<file path="src/rtl/nes_poll_pkg.sv">
// Shared definitions for the NES/SNES controller poll sequencer: register map,
// register bit positions, sequencer states and frame bit counts.
package nes_poll_pkg;

    localparam logic [3:0] ADDR_CTRL   = 4'h0;
    localparam logic [3:0] ADDR_PERIOD = 4'h1;
    localparam logic [3:0] ADDR_BTN0   = 4'h4;
    localparam logic [3:0] ADDR_BTN1   = 4'h5;
    localparam logic [3:0] ADDR_STATUS = 4'h6;

    localparam int CTRL_EN   = 0;
    localparam int CTRL_SNES = 1;
    localparam int CTRL_TRIG = 2;

    localparam int STAT_BUSY    = 0;
    localparam int STAT_NEW     = 1;
    localparam int STAT_OVERRUN = 2;
    localparam int STAT_PENDING = 3;

    localparam logic [4:0] NES_BITS  = 5'd8;
    localparam logic [4:0] SNES_BITS = 5'd16;

    typedef enum logic [2:0] {
        S_IDLE,
        S_LATCH,
        S_FIRST,
        S_CLK_LO,
        S_CLK_HI,
        S_DONE
    } state_t;

endpackage

</file>
<file path="src/rtl/nes_poll_timer.sv">
// Auto-poll period timer: free-running unit prescaler plus an 8-bit unit counter
// that emits a one-cycle request every PERIOD units while enabled.
module nes_poll_timer #(
    parameter int UNIT_DIV = 4095
) (
    input  logic       clk,
    input  logic       rst_n,
    input  logic       en,
    input  logic [7:0] period,
    input  logic       period_wr,
    output logic       req
);
    import nes_poll_pkg::*;

    localparam int UW = (UNIT_DIV > 0) ? $clog2(UNIT_DIV + 1) : 1;

    logic [UW-1:0] pre;
    logic [7:0]    units;
    logic          tick;
    logic          expire;

    assign tick   = (pre == UW'(UNIT_DIV));
    assign expire = tick && (period != 8'd0) && (units == period - 8'd1);

    always_ff @(posedge clk or negedge rst_n) begin
        if (!rst_n) begin
            pre   <= '0;
            units <= 8'd0;
            req   <= 1'b0;
        end else begin
            pre <= tick ? '0 : pre + 1'b1;
            // A PERIOD write restarts the interval from zero.
            if (period_wr) begin
                units <= 8'd0;
            end else if (expire) begin
                units <= 8'd0;
            end else if (tick && (period != 8'd0)) begin
                units <= units + 8'd1;
            end
            req <= expire && en && !period_wr;
        end
    end

endmodule

</file>
<file path="src/rtl/tqvp_nes_poll_sequencer.sv">
// TinyQV byte peripheral that autonomously polls a NES/SNES serial pad and
// publishes an atomic active-high button snapshot with new/overrun status.
module tqvp_nes_poll_sequencer #(
    parameter int HALF_DIV = 383,
    parameter int UNIT_DIV = 4095
) (
    input  logic       clk,
    input  logic       rst_n,
    input  logic       pad_data,
    output logic       pad_latch,
    output logic       pad_clk,
    input  logic [3:0] address,
    input  logic       data_write,
    input  logic [7:0] data_in,
    output logic [7:0] data_out
);
    import nes_poll_pkg::*;

    // Counter wide enough for the two-half-period latch pulse.
    localparam int HW = $clog2(2 * (HALF_DIV + 1));
    localparam logic [HW-1:0] HALF_END  = HW'(HALF_DIV);
    localparam logic [HW-1:0] LATCH_END = HW'(2 * HALF_DIV + 1);

    state_t        state, state_n;
    logic [HW-1:0] hcnt;
    logic [4:0]    bcnt;
    logic [4:0]    nbits;
    logic          snes_q;
    logic [15:0]   sreg;
    logic [15:0]   btn;
    logic          ctrl_en, ctrl_snes;
    logic [7:0]    period;
    logic          new_data, overrun, pending, busy;
    logic          timer_req;
    logic          wr_ctrl, wr_period, wr_status, trig;
    logic          start, sample, done, last_bit;

    assign wr_ctrl   = data_write && (address == ADDR_CTRL);
    assign wr_period = data_write && (address == ADDR_PERIOD);
    assign wr_status = data_write && (address == ADDR_STATUS);
    assign trig      = wr_ctrl && data_in[CTRL_TRIG];

    assign nbits    = snes_q ? SNES_BITS : NES_BITS;
    assign last_bit = ((bcnt + 5'd1) == nbits);
    assign start    = (state == S_IDLE) && pending;
    assign done     = (state == S_DONE);
    assign busy     = (state != S_IDLE);

    nes_poll_timer #(
        .UNIT_DIV (UNIT_DIV)
    ) u_timer (
        .clk       (clk),
        .rst_n     (rst_n),
        .en        (ctrl_en),
        .period    (period),
        .period_wr (wr_period),
        .req       (timer_req)
    );

    always_comb begin
        state_n   = state;
        pad_latch = 1'b0;
        pad_clk   = 1'b1;
        sample    = 1'b0;
        case (state)
            S_IDLE: begin
                if (pending) state_n = S_LATCH;
            end
            S_LATCH: begin
                pad_latch = 1'b1;
                if (hcnt == LATCH_END) state_n = S_FIRST;
            end
            S_FIRST: begin
                if (hcnt == HALF_END) begin
                    sample  = 1'b1;
                    state_n = S_CLK_LO;
                end
            end
            S_CLK_LO: begin
                pad_clk = 1'b0;
                if (hcnt == HALF_END) state_n = S_CLK_HI;
            end
            S_CLK_HI: begin
                if (hcnt == HALF_END) begin
                    sample  = 1'b1;
                    state_n = last_bit ? S_DONE : S_CLK_LO;
                end
            end
            S_DONE:  state_n = S_IDLE;
            default: state_n = S_IDLE;
        endcase
    end

    always_ff @(posedge clk or negedge rst_n) begin
        if (!rst_n) begin
            state  <= S_IDLE;
            hcnt   <= '0;
            bcnt   <= 5'd0;
            snes_q <= 1'b0;
        end else begin
            state <= state_n;
            hcnt  <= (state_n != state) ? '0 : hcnt + 1'b1;
            // Frame width is frozen at latch so CTRL writes only affect the next frame.
            if (start) begin
                snes_q <= ctrl_snes;
                bcnt   <= 5'd0;
            end else if (sample) begin
                bcnt <= bcnt + 5'd1;
            end
        end
    end

    always_ff @(posedge clk) begin
        if (start) begin
            sreg <= 16'h0000;
        end else if (sample) begin
            sreg[bcnt[3:0]] <= ~pad_data;
        end
    end

    always_ff @(posedge clk or negedge rst_n) begin
        if (!rst_n) begin
            ctrl_en   <= 1'b0;
            ctrl_snes <= 1'b0;
            period    <= 8'h00;
            btn       <= 16'h0000;
            new_data  <= 1'b0;
            overrun   <= 1'b0;
            pending   <= 1'b0;
        end else begin
            if (wr_ctrl) begin
                ctrl_en   <= data_in[CTRL_EN];
                ctrl_snes <= data_in[CTRL_SNES];
            end
            if (wr_period) period <= data_in;

            // Requests merge into a single pending flag; a fresh request beats the clear.
            if (trig || timer_req) begin
                pending <= 1'b1;
            end else if (start) begin
                pending <= 1'b0;
            end

            if (done) btn <= snes_q ? sreg : {8'h00, sreg[7:0]};

            // Hardware set wins over a simultaneous write-1-to-clear.
            if (done) begin
                new_data <= 1'b1;
            end else if (wr_status && data_in[STAT_NEW]) begin
                new_data <= 1'b0;
            end
            if (done && new_data) begin
                overrun <= 1'b1;
            end else if (wr_status && data_in[STAT_OVERRUN]) begin
                overrun <= 1'b0;
            end
        end
    end

    always_comb begin
        data_out = 8'h00;
        case (address)
            ADDR_CTRL:   data_out = {6'b0, ctrl_snes, ctrl_en};
            ADDR_PERIOD: data_out = period;
            ADDR_BTN0:   data_out = btn[7:0];
            ADDR_BTN1:   data_out = btn[15:8];
            ADDR_STATUS: data_out = {4'b0, pending, overrun, new_data, busy};
            default:     data_out = 8'h00;
        endcase
    end

endmodule

</file>
<file path="config.mk">
export PLATFORM = ihp-sg13g2
export DESIGN_NAME = tqvp_nes_poll_sequencer
export DESIGN_NICKNAME = d
export VERILOG_FILES = /design/src/rtl/nes_poll_pkg.sv /design/src/rtl/nes_poll_timer.sv /design/src/rtl/tqvp_nes_poll_sequencer.sv
export SDC_FILE = /design/constraint.sdc
export NUM_CORES = 1
export LEC_CHECK = 0
export ABC_AREA = 1
export BUFFER_PORTS_ARGS = -buffer_cell sg13g2_buf_2
export CORE_MARGIN = 17
export CORE_UTILIZATION = 35
export DETAILED_ROUTE_END_ITERATION = 12
export PLACE_DENSITY = 0.6
export SLEW_MARGIN = 5
export SYNTH_ARGS = -nofsm -noshare
export SYNTH_HDL_FRONTEND = slang
export SYNTH_HIERARCHICAL = 1
export SYNTH_SLANG_ARGS = --single-unit
export TNS_END_PERCENT = 100
</file>
<file path="constraint.sdc">
create_clock -name clk -period 4 [get_ports clk]
set_input_delay 0.8 -clock clk [delete_from_list [all_inputs] [get_ports clk]]
set_output_delay 0.8 -clock clk [all_outputs]
set_load 0.05 [all_outputs]
</file>
==> summary.txt, run 1 <==
width of the chip -> 183 um
Post-CTS Resized -> 0
Avg Synthesized Cell Area -> 15.9 sq um
wire length of the first global-routing pass -> 21.0 mm
top achievable clock speed -> 404 MHz
leading cell types in the layout, fill and taps excluded -> 85 x dfrbpq_1, 80 x nand2_1, 77 x inv_1
CP endpoint kind -> output port
data arrival time of the critical path -> 1680 ps
worst skew pair latency -> 300 ps
clock buffer count from CTS -> 17
antenna violations before repair -> 0
vertical die dimension -> 183 um
netlist area before placement -> 7750 sq um
CTS tree -> done
share of post-route cells with drive strength above 1 -> 9.79%
dominant synthesized flop cell -> dfrbpq_1
Leak Pwr -> 815 nW
I/O pin count -> 26
number of H-tree branching levels -> 4
Final Hold Viols -> 0
GRT Total Usage -> 5.43%
WL final -> 12.5 mm
run status -> finished with violations
pin count of the biggest net entering global routing -> 17
total of hold buffers inserted after clock tree synthesis -> 0
Core Box Area -> 21300 sq um
maximum fanout encountered on the critical timing path -> 8
First-pass DRT Iterations -> 4
placed cell count -> 544
vias in the first global route -> 3508
detailed-route via count -> 3343
routed wire length per instance -> 21.8 um
number of I/O port buffers -> 25
GRT Residual Overflow -> 0
Min Clock Period, post-route -> 2480 ps
clock slew at the register clock pins of the worst setup and hold paths -> 30 ps
final weighted congestion of routability-driven global placement -> 0.458
sinks on the clock net -> 85
post-synthesis cell type count -> 24
crit path launch type -> input port
Worst EP required -> 3200 ps
ANT cells -> 0
Slew headroom -> 80.8%
most frequent standard cell in the layout excluding fill and tap cells -> dfrbpq_1
fraction of the yosys area taken by sequential cells -> 53.7%
number of buffers inserted by post-CTS setup repair -> 0
RSZ-0062 raised after global routing -> no
fillcell total -> 1297
HP Class -> register to register
nets@finish -> 579
failing checks -> max-fanout violations
Yosys warning count -> 4
Worst Max-Slew Pin Slew -> 481 ps
crit path kind -> input port to output port
DRC viols -> 0
max-fanout violation count -> 1
number of non-filler instances in the completed layout -> 572
Setup TNS -> 0 ps
count of pins over their slew limit -> 0
endpoints failing setup -> 0
VDD IR max -> 2.96 mV
Starting DRT DRC Count -> 168
Die Outline Area -> 33400 sq um
ANT nets after route -> 0
Area Growth Syn to Fin -> 16.2%
number of buffers on the longest clock path -> 2
total power divided by cell area -> 240 nW/um^2
post-detailed-route via-to-cell ratio -> 5.84
cell at the root of the clock tree -> buf_8
number of max-capacitance violations reported -> 0
site row count -> 38
effective utilization at floorplan -> 36.4%
post-DP HPWL -> 9.65 mm
final worst path period share -> 62.0%
number of storage elements in the synthesis netlist -> 85
post-synthesis instance total -> 489
worst-case clock skew -> 4.96 ps
Tapcell Cnt -> 0
power breakdown:
group / total [mW] / switching [mW] / internal (mW)
clock: 0.880 / 0.273 / 0.606
combinational: 0.0870 / 0.0519 / 0.0351
sequential: 1.19 / 0.0197 / 1.17
total: 2.16 / 0.344 / 1.81
sequential cells by signal, summed over array words and instances (netlist names):
name / cells
bcnt: 5
pending: 1
state: 3
u_timer/units: 8
ctrl_en: 1
btn: 16
period: 8
overrun: 1
ctrl_snes: 1
u_timer/pre: 12
new_data: 1
sreg: 16
snes_q: 1
hcnt: 10
u_timer/req: 1
cell type report:
class	count	area, sq um	area share, %
sequential	85	4160	46.2
clock buffer	17	749	8.32
timing repair buffer	48	394	4.37
inverter	68	374	4.15
multi-input combinational	327	3150	35.0
tie	16	116	1.29
clock inverter	11	59.9	0.665
cell families (layout without fill, tap and decap cells):
group	after synthesis	after routing	synth area share, %
compound gates	55	55	6.71
xor+xnor	28	28	5.24
buf+inv	76	144	5.57
flops	85	85	53.7
mux	14	14	3.28
other cells	1	16	0.0936
simple gates	230	230	25.4
Yosys cell counts (all sizes together) (4+ instances only):
| master | instances | area [sq um] |
|---|---|---|
| nand4 | 13 | 142 |
| buf | 8 | 58.1 |
| nand2 | 84 | 624 |
| a21oi | 30 | 278 |
| nor2b | 20 | 181 |
| nor3 | 42 | 410 |
| nand2b | 4 | 36.3 |
| a22oi | 7 | 75.9 |
| xnor2 | 17 | 247 |
| nor2 | 31 | 236 |
| inv | 68 | 374 |
| nand3 | 30 | 272 |
| xor2 | 11 | 160 |
| dfrbpq | 85 | 4160 |
| mux2 | 14 | 254 |
| nor4 | 6 | 65.3 |
| o21ai | 17 | 154 |
through the flow:
| stage | worst slack, ps | cell area (sq um) | power, mW | utilization (%) | hold WS [ps] |
|---|---|---|---|---|---|
| CTS | 1500 | 9000 | 2.18 | 42.3 | 280 |
| detailed placement | 1500 | 8200 | 1.29 | 38.5 | 270 |
| global route | 1400 | 9000 | 2.23 | 42.3 | 292 |
| floorplan | 1660 | 7860 | 1.25 | - | 258 |
| global placement | 1530 | 8200 | 1.29 | 38.5 | 268 |
| finish | 1520 | 9000 | 2.16 | 42.3 | 276 |
worst paths after layout:
check                                     from               end  slack (ps)  cells after the start
worst max-delay path                address[2]       data_out[0]        1520                      7
worst min-delay path            u_timer/pre[1]    u_timer/pre[1]         280                      1
worst max register to register  u_timer/pre[0]  u_timer/units[6]        2120                      9
worst min register to register  u_timer/pre[1]    u_timer/pre[1]         280                      1
max in group asynchronous                rst_n         period[6]        2330                      5
min in group asynchronous                rst_n           bcnt[1]         710                      1
layer usage:
| layer | part of all wire [%] | track usage [%] | wire, um |
|---|---|---|---|
| Metal2 | 56 | 13.7 | 7050 |
| Metal4 | 1.6 | 0 | 194 |
| Metal3 | 42 | 8.59 | 5240 |
| Metal5 | 0 | 0 | 0 |
critical path, stage by stage:
cell	delay, ps
buf_2	60
nor2b_1	120
inv_1	60
nor2b_1	240
a22oi_1	140
nand3_1	100
buf_2	160
(Power assumes the default switching activity.)
==> inputs of run 2 (changes only) <==
- clock period: 4 -> 2.6 ns (I/O delays scaled with it)
==> run 2 against run 1 <==
Compared with the run above:
- cell area barely moved
- the run still ends with max-fanout violations unresolved
- sequential power rose by 54%
- global-route usage rose by 0.064 points
- sequential cell count did not move
- final cell count is 0.17% lower
- clock power grew 53%
- routed wire length shrank 0.18%
- worst hold slack worse by 2.8 ps
==> summary.txt, run 2 (same netlist as run 1, synthesis figures left out) <==
biggest cell delay along the critical path -> 230 ps (about the same)
Die Outline Area -> 33400 sq um (unchanged)
largest registers in the final layout -> btn (16), sreg (16), u_timer/pre (12)
antenna violations before repair -> 0 (unchanged)
clock network fraction of design power -> 40.7% (about the same)
Post-CTS Resized -> 0 (unchanged)
wire length of the first global-routing pass -> 21.2 mm (+1.0%)
endpoints failing setup -> 0 (unchanged)
routed wire length per instance -> 21.8 um (about the same)
Core Box Area -> 21300 sq um (unchanged)
Hold Crit Depth -> 1 (unchanged)
detailed-route via count -> 3370 (+0.81%)
Setup TNS -> 0 ps (unchanged)
FF-to-FF Start -> u_timer/pre[0]
final weighted congestion of routability-driven global placement -> 0.458 (-0.13%)
worst-case clock skew -> 2.88 ps (-2.08 ps)
clock slew at the register clock pins of the worst setup and hold paths -> 30 ps (about the same)
leading cell types in the layout, fill and taps excluded -> 85 x dfrbpq_1, 80 x nand2_1, 77 x inv_1
pin count of the biggest net entering global routing -> 17 (unchanged)
number of I/O port buffers -> 25 (unchanged)
site row count -> 38 (unchanged)
Tapcell Cnt -> 0 (unchanged)
r2r worst-path depth -> 9 (unchanged)
WL final -> 12.5 mm (-0.18%)
I/O pin count -> 26 (unchanged)
Worst EP required -> 2080 ps (-1120 ps)
run status -> finished with violations
crit path kind -> input port to output port
Slew headroom -> 81.3% (+0.48 points)
First-pass DRT Iterations -> 4 (unchanged)
DRC viols -> 0 (unchanged)
series of cell instances along the critical path -> buf_2 -> nor2b_1 -> inv_1 -> nor2b_1 -> a22oi_1 -> nand3_1 -> buf_2
Min Clock Period, post-route -> 1900 ps
clock buffer count from CTS -> 17 (unchanged)
cell family contributing the most delay on the critical path -> simple AND/OR/NAND/NOR gates
Gate power share -> 4.0% (about the same)
Area Growth Syn to Fin -> 16.1% (about the same)
CTS tree -> done
cell internal pwr -> 2.79 mW (+54%)
worst skew pair latency -> 290 ps (about the same)
Hold Crit Start -> u_timer/pre[1]
ANT cells -> 0 (unchanged)
cell at the root of the clock tree -> buf_8
switching power as a share of total power -> 15.9% (-0.10 points)
worst-case register-to-register setup slack -> 750 ps (-1370 ps)
vias in the first global route -> 3444 (-1.8%)
sinks on the clock net -> 85 (unchanged)
most frequent standard cell in the layout excluding fill and tap cells -> dfrbpq_1
GRT Total Usage -> 5.49% (+0.064 points)
vertical die dimension -> 183 um (unchanged)
total of hold buffers inserted after clock tree synthesis -> 0 (unchanged)
crit path launch type -> input port
Worst Max-Slew Pin Slew -> 469 ps (-12.0 ps)
number of buffers on the longest clock path -> 2 (unchanged)
number of max-capacitance violations reported -> 0 (unchanged)
HP Class -> register to register
ANT nets after route -> 0 (unchanged)
effective utilization at floorplan -> 36.4% (unchanged)
Psw -> 526 uW (+53%)
number of H-tree branching levels -> 4 (unchanged)
max-fanout violation count -> 1 (unchanged)
destination of the worst register-to-register timing path -> u_timer/units[0]
maximum fanout encountered on the critical timing path -> 8 (unchanged)
top achievable clock speed -> 526 MHz
Leak Pwr -> 813 nW (-0.15%)
failing checks -> max-fanout violations
width of the chip -> 183 um (unchanged)
total power divided by cell area -> 369 nW/um^2 (+54%)
Final Hold Viols -> 0 (unchanged)
data arrival time of the critical path -> 1380 ps (-300 ps)
part of the power in registers -> 55.3% (about the same)
final worst path period share -> 73.1%
endpoint of the worst hold path -> u_timer/pre[1]
Starting DRT DRC Count -> 201 (+20%)
final hold slack -> 273 ps (-2.84 ps)
post-DP HPWL -> 9.63 mm (-0.19%)
number of buffers inserted by post-CTS setup repair -> 0 (unchanged)
Max stage delay cell, worst path -> nor2b_1
CP endpoint kind -> output port
RSZ-0062 raised after global routing -> no
VDD IR max -> 8.12 mV (+170%)
count of pins over their slew limit -> 0 (unchanged)
Finished Core Util -> 42.2% (about the same)
nets@finish -> 578 (-0.17%)
share of post-route cells with drive strength above 1 -> 9.98% (+0.19 points)
post-detailed-route via-to-cell ratio -> 5.90 (+0.98%)
count of buffer and inverter cells on the critical path -> 3 (unchanged)
GRT Residual Overflow -> 0 (unchanged)
[run 2: cell types whose count changed in the layout (fill, tap and decap cells not counted), sizes merged]
cell / previous run / this run
buf: 65 / 64
[run 2: worst max-delay path by stage]
stage / depth (start not counted) / startpoint / end / slack [ps]
detailed placement: 7 / address[2] / data_out[0] / 680
floorplan: 6 / address[0] / data_out[1] / 820
global route: 7 / address[2] / data_out[0] / 560
finish: 7 / address[2] / data_out[0] / 700
CTS: 7 / address[2] / data_out[0] / 670
global placement: 7 / address[2] / data_out[0] / 690
[run 2: worst reg2reg max path: cells and delay by family (launching register included)]
family,cells,stage delay (ps)
flip-flops,1,210
AND/OR/NAND/NOR,8,1330
buffers and inverters,1,180
[run 2: layout make-up]
cell class / instances / area (sq um)
Timing Repair Buffer: 47 / 388
Multi-Input combinational cell: 327 / 3150
Fill cell: 1307 / 12300
Sequential cell: 85 / 4160
Inverter: 68 / 374
Tie cell: 16 / 116
Clock buffer: 17 / 749
Clock inverter: 11 / 59.9
[run 2: power by group through the flow]
stage / Clock, mW / Sequential [mW] / Combinational (mW)
global placement: 0 / 1.85 / 0.130
detailed placement: 0 / 1.85 / 0.134
CTS: 1.38 / 1.83 / 0.134
finish: 1.35 / 1.83 / 0.133
floorplan: 0 / 1.84 / 0.0899
global route: 1.43 / 1.84 / 0.155
[run 2: routing by layer]
metal,wire length (um),global-route usage [%],vias to the layer above
Metal5,0,0,-
Metal4,239,0,0
Metal3,5370,8.58,58
Metal2,6850,14.0,1489
Metal1,-,-,1823
[run 2: stage by stage]
step	area, sq um	setup WS, ps	cells	total power, mW
2_1_floorplan	7860	823	504	1.93
3_3_place_gp	8190	689	543	1.98
3_5_place_dp	8190	675	543	1.98
4_1_cts	9000	671	571	3.35
5_1_grt	9000	556	571	3.43
6_report	9000	699	571	3.32
==> inputs of run 3 (changes only) <==
- clock period: 2.6 -> 2 ns (I/O delays scaled with it)
==> run 3 against run 2 <==
Compared with the run above:
- the run still ends with max-fanout violations unresolved
- clock-buffer cell count stayed put
- clock power is 30% higher
- sequential cell count unchanged
- sequential power up 30%
- combinational power increased by 32%
- routed wire length rose by 1.7%
- worst setup slack worse by 490 ps
- die area unchanged
- non-clock buffer count grew 2
- largest cell class unchanged
==> summary.txt, run 3 (same netlist as run 1, synthesis figures left out) <==
top achievable clock speed -> 558 MHz
final weighted congestion of routability-driven global placement -> 0.459 (+0.26%)
clock slew at the register clock pins of the worst setup and hold paths -> 30 ps (about the same)
count of pins over their slew limit -> 0 (unchanged)
effective utilization at floorplan -> 36.4% (unchanged)
data arrival time of the critical path -> 1960 ps (+580 ps)
vias in the first global route -> 3543 (+2.9%)
CP endpoint kind -> register
share of post-route cells with drive strength above 1 -> 9.95% (-0.035 points)
antenna violations before repair -> 0 (unchanged)
Worst EP required -> 2170 ps (+90 ps)
crit path launch type -> register
total of hold buffers inserted after clock tree synthesis -> 0 (unchanged)
First-pass DRT Iterations -> 4 (unchanged)
most frequent standard cell in the layout excluding fill and tap cells -> dfrbpq_1
clock buffer count from CTS -> 17 (unchanged)
number of buffers on the longest clock path -> 2 (unchanged)
pin count of the biggest net entering global routing -> 17 (unchanged)
failing checks -> max-fanout violations
instance area at placement -> 8200 sq um (+0.18%)
Total Power -> 4.32 mW (+30%)
vertical die dimension -> 183 um (unchanged)
Area Growth Syn to Fin -> 16.3%
final hold slack -> 275 ps (+1.42 ps)
number of max-capacitance violations reported -> 0 (unchanged)
Setup TNS -> 0 ps (unchanged)
cell at the root of the clock tree -> buf_8
crit path kind -> register to register
Die Outline Area -> 33400 sq um (unchanged)
leading cell types in the layout, fill and taps excluded -> 85 x dfrbpq_1, 80 x nand2_1, 77 x inv_1
GRT Total Usage -> 5.46% (-0.029 points)
number of I/O port buffers -> 25 (unchanged)
ANT nets after route -> 0 (unchanged)
GRT Residual Overflow -> 0 (unchanged)
Post-CTS Resized -> 0 (unchanged)
Starting DRT DRC Count -> 130 (-35%)
Slew headroom -> 81.4% (+0.094 points)
maximum fanout encountered on the critical timing path -> 6 (-2)
total power divided by cell area -> 479 nW/um^2 (+30%)
HP Class -> register to register
Leak Pwr -> 813 nW (about the same)
worst-case clock skew -> 4.02 ps (+1.14 ps)
site row count -> 38 (unchanged)
largest registers in the final layout -> btn (16), sreg (16), u_timer/pre (12)
I/O pin count -> 26 (unchanged)
CTS tree -> done
max-fanout violation count -> 1 (unchanged)
wire length on Metal2 -> 6.95 mm (+1.5%)
wire length of the first global-routing pass -> 21.3 mm (+0.24%)
final std cell area, no fill -> 9010 sq um (+0.16%)
Min Clock Period, post-route -> 1790 ps
post-DP HPWL -> 9.78 mm (+1.5%)
routed wire length per instance -> 22.1 um (+1.4%)
Worst Max-Slew Pin Slew -> 467 ps (-2.35 ps)
detailed-route via count -> 3425 (+1.6%)
DRC viols -> 0 (unchanged)
sinks on the clock net -> 85 (unchanged)
run status -> finished with violations
number of H-tree branching levels -> 4 (unchanged)
Final Hold Viols -> 0 (unchanged)
number of buffers inserted by post-CTS setup repair -> 0 (unchanged)
final worst path period share -> 89.6%
WL final -> 12.7 mm (+1.7%)
width of the chip -> 183 um (unchanged)
wire length on Metal3 -> 5.55 mm (+3.4%)
worst skew pair latency -> 290 ps (about the same)
ANT cells -> 0 (unchanged)
nets@finish -> 580 (+0.35%)
uppermost layer routed -> Metal4
Metal4 wirelength from detailed routing -> 170 um (-29%)
post-detailed-route via-to-cell ratio -> 5.98 (+1.3%)
VDD IR max -> 3.70 mV (-54%)
endpoints failing setup -> 0 (unchanged)
Core Box Area -> 21300 sq um (unchanged)
RSZ-0062 raised after global routing -> no
Tapcell Cnt -> 0 (unchanged)
==> run 3: cell type report <==
cell class	instances	area (sq um)
inverter	68	374
multi-input combinational	327	3150
clock inverter	11	59.9
fill	1309	12300
clock buffer	17	749
timing repair buffer	49	403
tie	16	116
sequential	85	4160
==> run 3: path summary, 6_finish.rpt <==
check / end / startpoint / cells past startpoint / slack [ps]
hold reg to reg: u_timer/pre[1] / u_timer/pre[1] / 1 / 270
setup / recovery: u_timer/units[2] / u_timer/pre[0] / 9 / 210
hold / removal: u_timer/pre[1] / u_timer/pre[1] / 1 / 270
max in group asynchronous: hcnt[5] / rst_n / 3 / 1130
min in group asynchronous: u_timer/pre[4] / rst_n / 2 / 540
setup reg to reg: u_timer/units[2] / u_timer/pre[0] / 9 / 210
==> run 3: power by group <==
group	internal [mW]	switching, mW
clock network	1.21	0.544
registers	2.34	0.0386
logic	0.0703	0.106
==> run 3: critical path, stage by stage (launching register included) <==
cell and delay [ps]:
dfrbpq_1 210, nand2_2 80, nor3_2 160, nand4_1 240
nor3_2 190, nand3_1 220, nor3_2 210, buf_1 170
nand4_1 140, nand2_1 60
==> run 3: per-layer routing <==
metal / vias up / track usage, %
Metal5: - / 0
Metal4: 0 / 0
Metal3: 52 / 8.73
Metal2: 1553 / 13.7
Metal1: 1820 / -
==> run 3: metrics by stage <==
step	setup slack [ps]	utilization [%]	instances
global placement	333	38.5	545
CTS	224	42.3	573
floorplan	463	-	504
detailed placement	234	38.5	545
finish	207	42.3	573
global route	41.4	42.3	573
